[src/rtl/fifo_wr_arbiter.sv]
// Round-robin arbiter sharing one FIFO write port between NUM_REQ producers.
// Each grant is a burst of up to MAX_BURST beats, preceded by one arbitration cycle.
module fifo_wr_arbiter #(
    parameter int unsigned NUM_REQ    = 4,
    parameter int unsigned DATA_WIDTH = 8,
    parameter int unsigned MAX_BURST  = 4
) (
    input  logic                          clk,
    input  logic                          rst,
    input  logic [NUM_REQ-1:0]            req,
    input  logic [NUM_REQ*DATA_WIDTH-1:0] req_data,
    output logic [NUM_REQ-1:0]            gnt,
    output logic [$clog2(NUM_REQ)-1:0]    owner,
    output logic                          busy,
    input  logic                          fifo_full,
    output logic                          fifo_wr_en,
    output logic [DATA_WIDTH-1:0]         fifo_wr_data
);

    localparam int unsigned OW = $clog2(NUM_REQ);
    localparam int unsigned BW = $clog2(MAX_BURST) + 1;

    typedef enum logic {
        IDLE  = 1'b0,
        BURST = 1'b1
    } state_t;

    state_t          state;
    logic [BW-1:0]   beat_cnt;
    logic [OW-1:0]   pick;
    logic            found;
    int unsigned     idx;
    logic            own_req;
    logic            accept;
    logic            last_beat;

    // Next owner: first requester after the current owner, wrapping; owner itself is last.
    always_comb begin
        pick  = owner;
        found = 1'b0;
        idx   = 0;
        for (int unsigned k = 1; k <= NUM_REQ; k++) begin
            idx = (32'(owner) + k) % NUM_REQ;
            if (!found && req[OW'(idx)]) begin
                pick  = OW'(idx);
                found = 1'b1;
            end
        end
    end

    // Beat acceptance and write-port drive; state resets async so these clear at once.
    always_comb begin
        own_req      = req[owner];
        accept       = (state == BURST) && own_req && !fifo_full;
        last_beat    = (beat_cnt == BW'(MAX_BURST - 1));
        gnt          = '0;
        fifo_wr_en   = accept;
        fifo_wr_data = '0;
        if (accept) begin
            gnt[owner]   = 1'b1;
            fifo_wr_data = req_data[32'(owner)*DATA_WIDTH +: DATA_WIDTH];
        end
    end

    // Arbitration / burst FSM with registered owner pointer and busy flag.
    always_ff @(posedge clk or negedge rst) begin
        if (!rst) begin
            state    <= IDLE;
            owner    <= OW'(NUM_REQ - 1);
            beat_cnt <= '0;
            busy     <= 1'b0;
        end else begin
            case (state)
                IDLE: begin
                    if (|req) begin
                        owner    <= pick;
                        beat_cnt <= '0;
                        state    <= BURST;
                        busy     <= 1'b1;
                    end
                end
                BURST: begin
                    if (!own_req) begin
                        state <= IDLE;
                        busy  <= 1'b0;
                    end else if (!fifo_full) begin
                        beat_cnt <= beat_cnt + BW'(1);
                        if (last_beat) begin
                            state <= IDLE;
                            busy  <= 1'b0;
                        end
                    end
                end
                default: begin
                    state <= IDLE;
                    busy  <= 1'b0;
                end
            endcase
        end
    end

endmodule
[config.mk]
export PLATFORM = asap7
export DESIGN_NAME = fifo_wr_arbiter
export DESIGN_NICKNAME = d
export VERILOG_FILES = /design/src/rtl/fifo_wr_arbiter.sv
export SDC_FILE = /design/constraint.sdc
export NUM_CORES = 1
export LEC_CHECK = 0
export ABC_AREA = 1
export BUFFER_PORTS_ARGS = -buffer_cell BUFx2_ASAP7_75t_R
export CORE_AREA = 1 1 10.4 7.9
export CORNER = TC
export CTS_CLUSTER_SIZE = 8
export DETAILED_ROUTE_END_ITERATION = 8
export DIE_AREA = 0 0 11.4 8.9
export PLACE_DENSITY = 0.6
export SYNTH_ARGS = -nofsm -noshare
export SYNTH_HDL_FRONTEND = slang
export SYNTH_SLANG_ARGS = --single-unit
export TNS_END_PERCENT = 50
[constraint.sdc]
# times in ps, capacitances in fF
create_clock -name clk -period 690 [get_ports clk]
set_clock_uncertainty 20 [all_clocks]
set_input_delay 0 -clock clk [delete_from_list [all_inputs] [get_ports clk]]
set_output_delay 0 -clock clk [all_outputs]
set_load 2 [all_outputs]
Word level (Yosys, flattened, before mapping)

Cells that the tools add are included.

Bits in registers: 7
Latch bits: 0
RAM bits: 0
Bits in read-only memories: 0
Bits of input ports: 39
Logic and storage cells: 73
Memories: 0

$add $sub $neg: 5
Multiply operators: 0
Divide/modulo/power cells: 0
$lt $le $gt $ge: 6
Equal/unequal tests: 6
Shift operators: 1
Muxes and demuxes: 35
Bitwise operators: 1
Reduce and logical (&&, ||, !) cells: 15

Operators by type and width:

| operator                                                                 | number |
|---|---|
| 32-bit by 6-bit variable part select with 8-bit output                   | 1 |
| 1-bit 2-to-1 mux                                                         | 17 |
| 2-bit by 3-bit < comparator with 1-bit output (second input constant)    | 5 |
| 1-bit binary-select mux with 2-bit select                                | 5 |
| 3-bit 2-to-1 mux                                                         | 3 |
| 3-bit AND reduction                                                      | 3 |
| 2-bit 2-to-1 mux                                                         | 4 |
| 8-bit 2-to-1 mux                                                         | 1 |
| 1-bit logical AND                                                        | 6 |
| 3-bit case mux with 2 select lines                                       | 1 |
| 2-bit by 1-bit adder with 2-bit output (second input constant)           | 2 |
| 2-bit adder (second input constant)                                      | 2 |
| 1-bit logical NOT                                                        | 4 |
| 4-bit 2-to-1 mux                                                         | 1 |
| 2-bit inequality test (second input constant)                            | 2 |
| 1-bit case mux with 2 select lines                                       | 2 |
| 4-bit nonzero test                                                       | 1 |
| 4-bit OR reduction                                                       | 1 |
| 3-bit by 1-bit adder with 3-bit output (second input constant)           | 1 |
| 3-bit by 2-bit equality test with 1-bit output (second input constant)   | 1 |
| 3-bit by 2-bit inequality test with 1-bit output (second input constant) | 1 |
| 3-bit inequality test (second input constant)                            | 1 |
| 1-bit demux with 2-bit select                                            | 1 |
| 2-bit by 1-bit >= comparator with 1-bit output (second input constant)   | 1 |
| other kinds (2)                                                          | 2 |

Logic depth before layout (Yosys ltp)

Gate-level depths: netlist of the first run.

Depth in word-level cells: 14
Mapped depth: 10
Gate-level depth less buffers: 9

Worst setup path after synthesis of the first run

OpenSTA, ideal clock, no wires.

Path type: reg2reg
Start point: register owner[0]
End point: register owner[1]
Library setup time: 23.4 ps
Arrival: 233.8 ps
Setup slack: 412.7 ps
Cell stages (with the launch flop): 9
Path through: DFFASRHQNx1 > BUFx12f > XNOR2x2 > OAI21x1 > NAND2x2 > NOR2x2 > AOI21x1 > NOR2x1 > AOI21x1

Cells in the longest elaborated chain, start to end: 14
Elaborated cells on any way between the ends: 27
Those cells by class: add/sub (4); mux (15); reduce/logical (8)

Ends and longest elaborated chain:

| element                                   | line | text |
|---|---|---|
| start, declared                           | 13   | `output logic [$clog2(NUM_REQ)-1:0] owner,` |
| start signal, assigned                    | 69   | `owner <= OW'(NUM_REQ - 1);` |
| start signal, assigned                    | 76   | `owner <= pick;` |
| 2-bit by 1-bit adder with 2-bit output    | 43   | `idx = (32'(owner) + k) % NUM_REQ;` |
| 1-bit binary-select mux with 2-bit select | 44   | `if (!found && req[OW'(idx)]) begin` |
| 1-bit 2-to-1 mux (not written as such)    | 44   |  |
| 1-bit 2-to-1 mux                          | 44   |  |
| 1-bit logical NOT                         | 44   |  |
| 1-bit logical AND                         | 44   |  |
| 1-bit 2-to-1 mux                          | 44   |  |
| 1-bit logical NOT                         | 44   |  |
| 1-bit logical AND                         | 44   |  |
| 1-bit 2-to-1 mux                          | 44   |  |
| 1-bit logical NOT                         | 44   |  |
| 1-bit logical AND                         | 44   |  |
| 4-bit nonzero test (no line)              | -    |  |
| 3-bit AND reduction (no line)             | -    |  |

Several ways; a longest one is shown, not always the timed one. The select of a mux whose other input is x is not followed.
A chain may end at the register's enable or synchronous reset.

Final worst setup path of the first run

Start point: register owner[0]
End point: output port fifo_wr_data[7]

Cells in the longest elaborated chain, start to end: 5
Elaborated cells on any way between the ends: 6
Those cells by class: shift (1); mux (3); reduce/logical (2)

Ends and longest elaborated chain:

| element                                                                                                        | line | text |
|---|---|---|
| parallel branches: the longest is 4 deep, another holds 32-bit by 6-bit variable part select with 8-bit output | -    |  |
| 8-bit 2-to-1 mux (*)                                                                                           | 59   | `if (accept) begin` |
| end, declared                                                                                                  | 17   | `output logic [DATA_WIDTH-1:0] fifo_wr_data` |

Mark *: on every way between the ends. The select of a mux whose other input is x is not followed.

==> impl_metrics.yaml, run 1 <==
layout:
  layout.nets: 231
  drive_gt1_share_pct: 47.6
  fill_cells: 338
  antenna_cells: 0
  final_cells: 241
  area_delta_synth_final_pct: 36.4
synth:
  yosysWarnings: 1
  synth-adder-area-share_pct: 0
  synth_cell_types: 26
  synth-simple-area-share_pct: 28.9
  netlist_instances: 126
  synth_xor_area_share_pct: 2.13
  synth_comb_area_leader: "compound AO/OA/AOI/OAI gates"
  syn_avg_cell_area_sq_um: 0.120
  yosysSeqAreaShare_pct: 17.6
  synth-compound-area-share_pct: 39.9
  syn-cell-area_sq_um: 15.1
  ys_ff_latch: 7
detailed_routing:
  drc_errors: 0
  drt_iter0_markers: 12
  route.m4.wl_um: 45
  viasPerCell: 5.63
  vias: 1357
  m3_length_um: 131
  wl_m2_um: 183
  firstDrtPassIters: 2
  postRouteAntennaNets: 0
  route.final.wire_length_um: 373
  wl_per_cell_um: 1.55
grt:
  grt-ovfl-total: 0
  grt_max_degree: 18
  grt_pass1_wl_um: 605
  grt_pass1_vias: 1226
  grtUsageTotal_pct: 4.62
pwr:
  switching_share_pct: 54.3
  p_clk_share_pct: 5.5
  p_leak_nw: 14.9
  pwr-share-comb_pct: 77.3
  peakVddDrop_uv: 1800
  power.net_switching_uw: 102
  intPower_uw: 85.6
  powerDensity_nw_per_um2: 9100
  seq_power_share_pct: 17.2
clock_network:
  cts_tree: "done"
  clock_path_buffers: 2
  numCtsBuffers: 3
  htree_levels: 1
  root_buffer: "BUFx2"
  cts.sinks: 7
  postCtsSetupBuffers: 0
  path_clk_slew_ps: 15
  cts_hold_buf: 5
  post_cts_resized: 0
  clk_latency_ps: 37
floorplanning:
  chipHeight_um: 8.90
  dieArea_sq_um: 101
  die_w_um: 11.4
  initial_core_util_pct: 23.9
  ios: 55
  rows: 25
  fp.coreArea_sq_um: 63.1
timing:
  slew_viol_final: 0
  rsz0062_at_grt: "false"
  fin_tns_setup_ps: 0
  fmax_mhz: 2620
  finalHoldViolations: 0
  fin_crit_sh_pct: 55.2
  holdWs_ps: 2.87
  setup_viol: 0
  fin_crit_ps: 381
  tightest_slew_ps: 196
  max-slew-margin-rel_pct: 38.8
worst_setup_path:
  cp_num_buf_inv: 2
  worstPathArrival_ps: 361
  crit_slowest_cell: "DFFASRHQNx1"
  startpoint_type: "register"
  cp-end-kind: "primary output"
  crit_chain: "INVx8, NAND2x2, AO21x1, AOI21x1, AND2x4, OA21x2, BUFx2"
  path_class: "register to primary output"
  cpLargestDelayFamily: "flip-flops"
  critPathMaxFanout: 17
  critPathRequiredTime_ps: 670
  crit_path_max_incr_delay_ps: 134
placement:
  gp_congestion: 0.502
  dp_cells: 232
  dp_hpwl_um: 315
  io_buffers: 54
status:
  status: "finished clean"
hold_path:
  hp-class: "input port to register"
job:
  cap_violations: 0
## through the flow
step	instance area [sq um]	worst slack [ps]	total power, mW	util [%]
after floorplan	15.4	413	0.165	-
after global routing	20.6	294	0.197	32.6
after CTS	20.6	307	0.189	32.6
after detailed placement	19.9	329	0.178	31.6
after global placement	19.9	333	0.178	31.6
final	20.6	309	0.187	32.6
## layout by cell type (no fill, tap or decap), drive strengths merged
master and instances:
AOI21 8, NAND3 1, XOR2 1, NOR3 1
AND2 6, AND4 2, OA21 10, XNOR2 1
INV 17, DFFASRHQN 7, OAI21 13, NOR2 18
NAND2 10, TIEHI 7, AO21 5, AO22 16
AND3 5, BUF 63
## power groups by stage
stage | clock (mW) | sequential (mW) | combinational [mW]
after floorplan | 0 | 0.0234 | 0.142
after global placement | 0 | 0.0324 | 0.145
after detailed placement | 0 | 0.0325 | 0.145
after CTS | 0.0104 | 0.0322 | 0.146
after global routing | 0.0108 | 0.0329 | 0.153
final | 0.0103 | 0.0322 | 0.145
## synthesized netlist by cell type
library cell	n	area share [%]
AO22x1	16	14
OA21x2	10	6.8
NOR2x1	15	8.7
NOR3x1	1	1.1
XOR2x2	1	1.1
NAND3x1	1	1.1
AND4x2	1	0.77
TIEHIx1	1	0.29
INVx8	1	0.97
BUFx6f	2	1.9
NAND2x2	3	2.9
BUFx12f	2	3.5
AND4x1	1	0.68
AO21x1	4	2.3
AOI21x1	8	6.2
AND3x1	5	2.9
AND2x4	1	0.97
XNOR2x2	1	1.1
DFFASRHQNx1	7	18
NOR2x2	3	2.9
OAI21x1	13	10
AO21x2	1	0.68
AND2x2	5	2.9
INVx1	15	4.3
INVx3	1	0.48
NAND2x1	7	4.1
## final timing paths
check                       startpoint         endpoint  slack (ps)  cells after the start
setup / recovery              owner[0]  fifo_wr_data[7]         309                      7
hold / removal               fifo_full            state           3                      4
setup reg to reg              owner[0]      beat_cnt[1]         331                      6
hold reg to reg            beat_cnt[2]      beat_cnt[2]          43                      1
max in group asynchronous          rst         owner[0]         602                      6
min in group asynchronous          rst      beat_cnt[1]          16                      6
## per-layer routing
layer	GRT usage, %	up-vias	share of wire [%]
M7	0	-	0
M6	0	0	0
M5	1.39	0	3.5
M1	-	557	-
M2	12.8	700	49
M3	6.89	86	35
M4	1.43	14	12
## flip-flops by register name (all words and copies together) (netlist names)
name      count
state         1
owner         2
beat_cnt      3
busy          1
## kinds of logic (layout without fill, tap and decap cells)
| kind of cell | after synthesis | in the layout |
|---|---|---|
| buf+inv | 21 | 80 |
| compound gates | 52 | 52 |
| simple gates | 43 | 43 |
| other cells | 1 | 7 |
| xor+xnor | 2 | 2 |
| flops | 7 | 7 |
## tightest hold or removal path: stages
cell	delay, ps
BUFx2	15
INVx1	21
AND2x2	29
OAI21x1	9
## layout make-up
type	instances	area (sq um)	share of cell area (%)
tie cells	7	0.306	1.49
inverters	17	0.875	4.25
well taps	50	1.46	7.08
flip-flops and latches	7	2.65	12.9
clock buffers	4	0.292	1.42
repair buffers	59	4.30	20.9
multi-input cells	97	10.7	52.0
Power figures use the tool's default switching activity.
==> run 2, diff against run 1 <==
--- a/config.mk
+++ b/config.mk
@@ -12,7 +12,7 @@
 export CTS_CLUSTER_SIZE = 8
 export DETAILED_ROUTE_END_ITERATION = 8
 export DIE_AREA = 0 0 11.4 8.9
-export PLACE_DENSITY = 0.6
+export PLACE_DENSITY = 0.62
 export SYNTH_ARGS = -nofsm -noshare
 export SYNTH_HDL_FRONTEND = slang
 export SYNTH_SLANG_ARGS = --single-unit
==> constraint.sdc (replaced) <==
# times in ps, capacitances in fF
create_clock -name clk -period 315 [get_ports clk]
set_clock_uncertainty 20 [all_clocks]
set_input_delay 0 -clock clk [delete_from_list [all_inputs] [get_ports clk]]
set_output_delay 0 -clock clk [all_outputs]
set_load 2 [all_outputs]
==> impl_metrics.yaml, run 2 (synthesis gave the netlist of run 1 again) <==
pwr:
  powerDensity_nw_per_um2: 20100
  pwr-share-comb_pct: 81.8
  peakVddDrop_uv: 3950
  intPower_uw: 194
  switching_share_pct: 53.7
  power.net_switching_uw: 225
  p_clk_share_pct: 5.4
  seq_power_share_pct: 12.7
  p_leak_nw: 15.4
detailed_routing:
  routed.top_layer: "M5"
  drt_iter0_markers: 11
  viasPerCell: 5.74
  route.m4.wl_um: 60
  route.final.wire_length_um: 386
  firstDrtPassIters: 2
  wl_m2_um: 181
  m3_length_um: 133
  drc_errors: 0
  wl_per_cell_um: 1.58
  postRouteAntennaNets: 0
  vias: 1400
worst_setup_path:
  cpLargestDelayFamily: "buffers and inverters"
  cp-end-kind: "primary output"
  critPathRequiredTime_ps: 295
  critPathMaxFanout: 17
  cp_num_buf_inv: 3
  crit_path_max_incr_delay_ps: 60
  worstPathArrival_ps: 282
  crit_slowest_cell: "DFFASRHQNx1"
  crit_chain: "BUFx6f, INVx8, NAND2x2, AO21x1, AOI21x1, AND2x4, OA21x2, BUFx2"
  path_class: "register to primary output"
  startpoint_type: "register"
clock_network:
  clock_path_buffers: 2
  root_buffer: "BUFx2"
  post_cts_resized: 0
  clk_latency_ps: 37
  htree_levels: 1
  numCtsBuffers: 3
  cts_tree: "done"
  cts.sinks: 7
  path_clk_slew_ps: 16
placement:
  dp_hpwl_um: 325
  dpl_cell_area_sq_um: 20.2
  io_buffers: 54
  gp_congestion: 0.501
job:
  cap_violations: 0
grt:
  grt_max_degree: 18
  grt_pass1_vias: 1258
  grt-ovfl-total: 0
  grt_pass1_wl_um: 629
  grtUsageTotal_pct: 4.73
hold_path:
  hp-class: "input port to register"
timing:
  max-slew-margin-rel_pct: 79.0
  fmax_mhz: 3310
  finalHoldViolations: 1
  holdWs_ps: -0.0967
  fin_crit_sh_pct: 95.8
  fin_tns_setup_ps: 0
  setup_viol: 0
  slew_viol_final: 0
  rsz0062_at_grt: "false"
  tightest_slew_ps: 67.2
  fin_crit_ps: 302
layout:
  layout.nets: 234
  drive_gt1_share_pct: 48.5
  fill_cells: 312
  area_delta_synth_final_pct: 38.6
  regArea_sq_um: 2.65
  top_regs: "beat_cnt: 3 flops, owner: 2 flops"
  top_register: "beat_cnt"
  multi_input_area_sq_um: 10.7
  final_cell_mix: "BUFx2 (63), AO22x1 (16), INVx1 (15), NOR2x1 (15), OAI21x1 (13)"
  largest_reg_flops: 3
  antenna_cells: 0
  fin_area_sq_um: 20.9
  final_common_cell: "BUFx2"
floorplanning:
  chipHeight_um: 8.90
  dieArea_sq_um: 101
  rows: 25
  die_w_um: 11.4
  initial_core_util_pct: 23.9
  fp.coreArea_sq_um: 63.1
  ios: 55
status:
  violations: "hold timing"
  status: "complete, but fails checks"
run 2: cell types whose count changed in the layout (fill, tap and decap cells not counted), sizes merged:
cell	before	now
BUF	63	66
run 2: stage by stage:
step                total power [mW]  hold WS (ps)  util (%)  cells  worst slack, ps
floorplan                      0.362         -46.7         -    132             37.7
global placement               0.393         -19.6      32.0    234             27.1
detailed placement             0.395         -20.2      32.0    234             25.1
CTS                            0.422          1.39      33.2    244             13.4
global route                   0.440          1.76      33.2    244            0.261
finish                         0.419       -0.0967      33.2    244             13.2
run 2: metal layers:
| layer | GRT usage, % | vias up |
|---|---|---|
| M6 | 0 | 0 |
| M1 | - | 563 |
| M5 | 1.06 | 0 |
| M2 | 13.2 | 739 |
| M3 | 6.89 | 89 |
| M4 | 1.90 | 9 |
| M7 | 0 | - |
run 2: power by group through the flow:
| stage | registers (mW) | logic, mW | clock network [mW] |
|---|---|---|---|
| 5_1_grt | 0.0540 | 0.362 | 0.0241 |
| 6_report | 0.0534 | 0.343 | 0.0228 |
| 3_3_place_gp | 0.0536 | 0.340 | 0 |
| 4_1_cts | 0.0534 | 0.346 | 0.0228 |
| 3_5_place_dp | 0.0540 | 0.341 | 0 |
| 2_1_floorplan | 0.0511 | 0.311 | 0 |
run 2: worst paths after layout:
path                        startpoint         endpoint  slack (ps)  cells past startpoint
setup / recovery              owner[0]  fifo_wr_data[4]          13                      8
hold / removal               fifo_full            state        -0.1                      4
setup reg to reg              owner[0]      beat_cnt[1]          16                      8
hold reg to reg            beat_cnt[2]      beat_cnt[2]          43                      1
max in group asynchronous          rst         owner[0]         227                      6
min in group asynchronous          rst      beat_cnt[0]          15                      6
run 2: repair_timing:
action / 4_1_cts / 5_1_grt
hold buffers: 5 / 0
endpoints found under the hold margin: 7 / 0
setup buffers: 1 / 0
endpoints found under the setup margin: 8 / 0
run 2: area by class of cell:
type / count / area share [%]
clock buffer: 4 / 1.39
sequential: 7 / 12.7
inverter: 17 / 4.18
timing repair buffer: 62 / 22.1
tap: 50 / 6.97
tie: 7 / 1.46
multi-input combinational: 97 / 51.2
run 2: worst register-to-register path: cells and delay by family, from the launching register on:
family	cells	stage delay, ps
buf+inv	2	58
simple gates	3	68
flops	1	60
compound gates	3	76
==> run 3, diff against run 2 <==
--- a/config.mk
+++ b/config.mk
@@ -9,7 +9,7 @@
 export BUFFER_PORTS_ARGS = -buffer_cell BUFx2_ASAP7_75t_R
 export CORE_AREA = 1 1 10.4 7.9
 export CORNER = TC
-export CTS_CLUSTER_SIZE = 8
+export CTS_CLUSTER_SIZE = 24
 export DETAILED_ROUTE_END_ITERATION = 8
 export DIE_AREA = 0 0 11.4 8.9
 export PLACE_DENSITY = 0.62
==> constraint.sdc (replaced) <==
# times in ps, capacitances in fF
create_clock -name clk -period 315 [get_ports clk]
set_clock_uncertainty 20 [all_clocks]
set_input_delay 63 -clock clk [delete_from_list [all_inputs] [get_ports clk]]
set_output_delay 63 -clock clk [all_outputs]
set_load 2 [all_outputs]
==> impl_metrics.yaml, run 3 (synthesis gave the netlist of run 1 again) <==
pwr:
  peakVddDrop_uv: 3720
  intPower_uw: 216
  seq_power_share_pct: 11.2
  switching_share_pct: 51.8
  pwr-share-comb_pct: 83.8
  p_leak_nw: 17.2
  power.net_switching_uw: 232
  p_clk_share_pct: 5.0
  powerDensity_nw_per_um2: 20800
grt:
  grt_pass1_vias: 1298
  grt_max_degree: 13
  grt-ovfl-total: 0
  grt_pass1_wl_um: 648
  grtUsageTotal_pct: 4.92
timing:
  rsz0062_at_grt: "true"
  holdWs_ps: 16.4
  fin_crit_ps: 343
  slew_viol_final: 0
  fmax_mhz: 2920
  finalHoldViolations: 0
  setup_viol: 13
  worst_slack_ps: -27.5
  max-slew-margin-rel_pct: 78.8
  fin_crit_sh_pct: 109
  tightest_slew_ps: 67.7
detailed_routing:
  vias: 1388
  wl_per_cell_um: 1.60
  drt_iter0_markers: 14
  m3_length_um: 145
  postRouteAntennaNets: 0
  wl_m2_um: 184
  route.final.wire_length_um: 394
  drc_errors: 0
  viasPerCell: 5.64
  firstDrtPassIters: 2
  route.m4.wl_um: 58
floorplanning:
  dieArea_sq_um: 101
  initial_core_util_pct: 23.9
  fp.coreArea_sq_um: 63.1
  chipHeight_um: 8.90
  rows: 25
  ios: 55
  die_w_um: 11.4
worst_setup_path:
  cpLargestDelayFamily: "compound AO/OA/AOI/OAI gates"
  crit_path_max_incr_delay_ps: 60
  critPathRequiredTime_ps: 232
  worstPathArrival_ps: 260
  critPathMaxFanout: 10
  crit_chain: "BUFx6f, INVx8, NAND2x2, AO21x1, AOI21x1, AND2x4, OA21x2, BUFx6f"
  cp_num_buf_inv: 3
  crit_slowest_cell: "DFFASRHQNx1"
  startpoint_type: "register"
  cp-end-kind: "primary output"
  path_class: "register to primary output"
  cpMostUsedCell: "BUFx6f"
job:
  cap_violations: 0
placement:
  gp_congestion: 0.484
  dpl_cell_area_sq_um: 20.7
  io_buffers: 54
  dp_cells: 239
  dp_hpwl_um: 340
  place_ws_ps: 6.04
layout:
  layout.nets: 236
  area_delta_synth_final_pct: 42.8
  antenna_cells: 0
  top_regs: "beat_cnt: 3 flops, owner: 2 flops"
  top_register: "beat_cnt"
  final_cell_mix: "BUFx2 (47), AO22x1 (16), BUFx3 (16), INVx1 (15), NOR2x1 (15)"
  fin_area_sq_um: 21.5
  drive_gt1_share_pct: 49.0
  final_cells: 246
  final_common_cell: "BUFx2"
  largest_reg_flops: 3
clock_network:
  cts_tree: "done"
  clk_latency_ps: 37
  clock_path_buffers: 2
  cts.sinks: 7
  htree_levels: 1
  numCtsBuffers: 3
  path_clk_slew_ps: 15
  root_buffer: "BUFx2"
hold_path:
  hp-class: "input port to asynchronous set/reset pin"
status:
  status: "complete, but fails checks"
  violations: "setup timing"
## run 3: area by class of cell
cell class / instances / area (sq um)
Clock buffer: 4 / 0.292
Multi-Input combinational cell: 97 / 10.7
Timing Repair Buffer: 64 / 5.26
Sequential cell: 7 / 2.65
Tie cell: 7 / 0.306
Tap cell: 50 / 1.46
Fill cell: 330 / 41.5
Inverter: 17 / 0.875
## run 3: layer usage
metal | share of wire (%) | global-route usage (%) | vias to the layer above
M7 | 0 | 0 | -
M6 | 0 | 0 | 0
M5 | 1.5 | 0.888 | 0
M4 | 15 | 1.47 | 12
M3 | 37 | 7.36 | 79
M2 | 47 | 14.1 | 730
M1 | - | - | 567
## run 3: power by group through the flow
stage	Combinational, mW	Clock, mW	Sequential, mW
2_1_floorplan	0.310	0	0.0503
3_3_place_gp	0.362	0	0.0525
3_5_place_dp	0.364	0	0.0529
4_1_cts	0.373	0.0226	0.0505
5_1_grt	0.395	0.0237	0.0512
6_report	0.375	0.0222	0.0503
## run 3: path summary, 6_finish.rpt
kind / from / slack (ps) / depth (start not counted) / end
max: owner[0] / -28 / 8 / fifo_wr_data[2]
min: rst / 16 / 2 / beat_cnt[0]
max reg2reg: owner[0] / 9 / 9 / owner[1]
min reg2reg: beat_cnt[2] / 41 / 1 / beat_cnt[2]
max in group asynchronous: rst / 229 / 2 / owner[1]
min in group clk: beat_cnt[2] / 41 / 1 / beat_cnt[2]
## run 3: through the flow
stage	setup TNS, ps	power (mW)	util [%]
finish	-329	0.447	34.2
global route	-460	0.469	34.2
CTS	-355	0.446	33.6
detailed placement	0	0.417	32.8
global placement	0	0.414	32.8
floorplan	0	0.361	-
## run 3: worst register-to-register path, delay by kind of cell, from the launching register on
family | cells | stage delay [ps]
compound gates | 3 | 54
buf+inv | 2 | 55
xor+xnor | 1 | 44
simple gates | 3 | 57
flops | 1 | 60
## run 3: timing repair
item	4_1_cts	5_1_grt
hold endpoints to repair	0	3
pin swaps	0	1
setup endpoints to repair	13	14
setup buffers	1	1
gates resized for setup	12	3
hold buffers	0	1
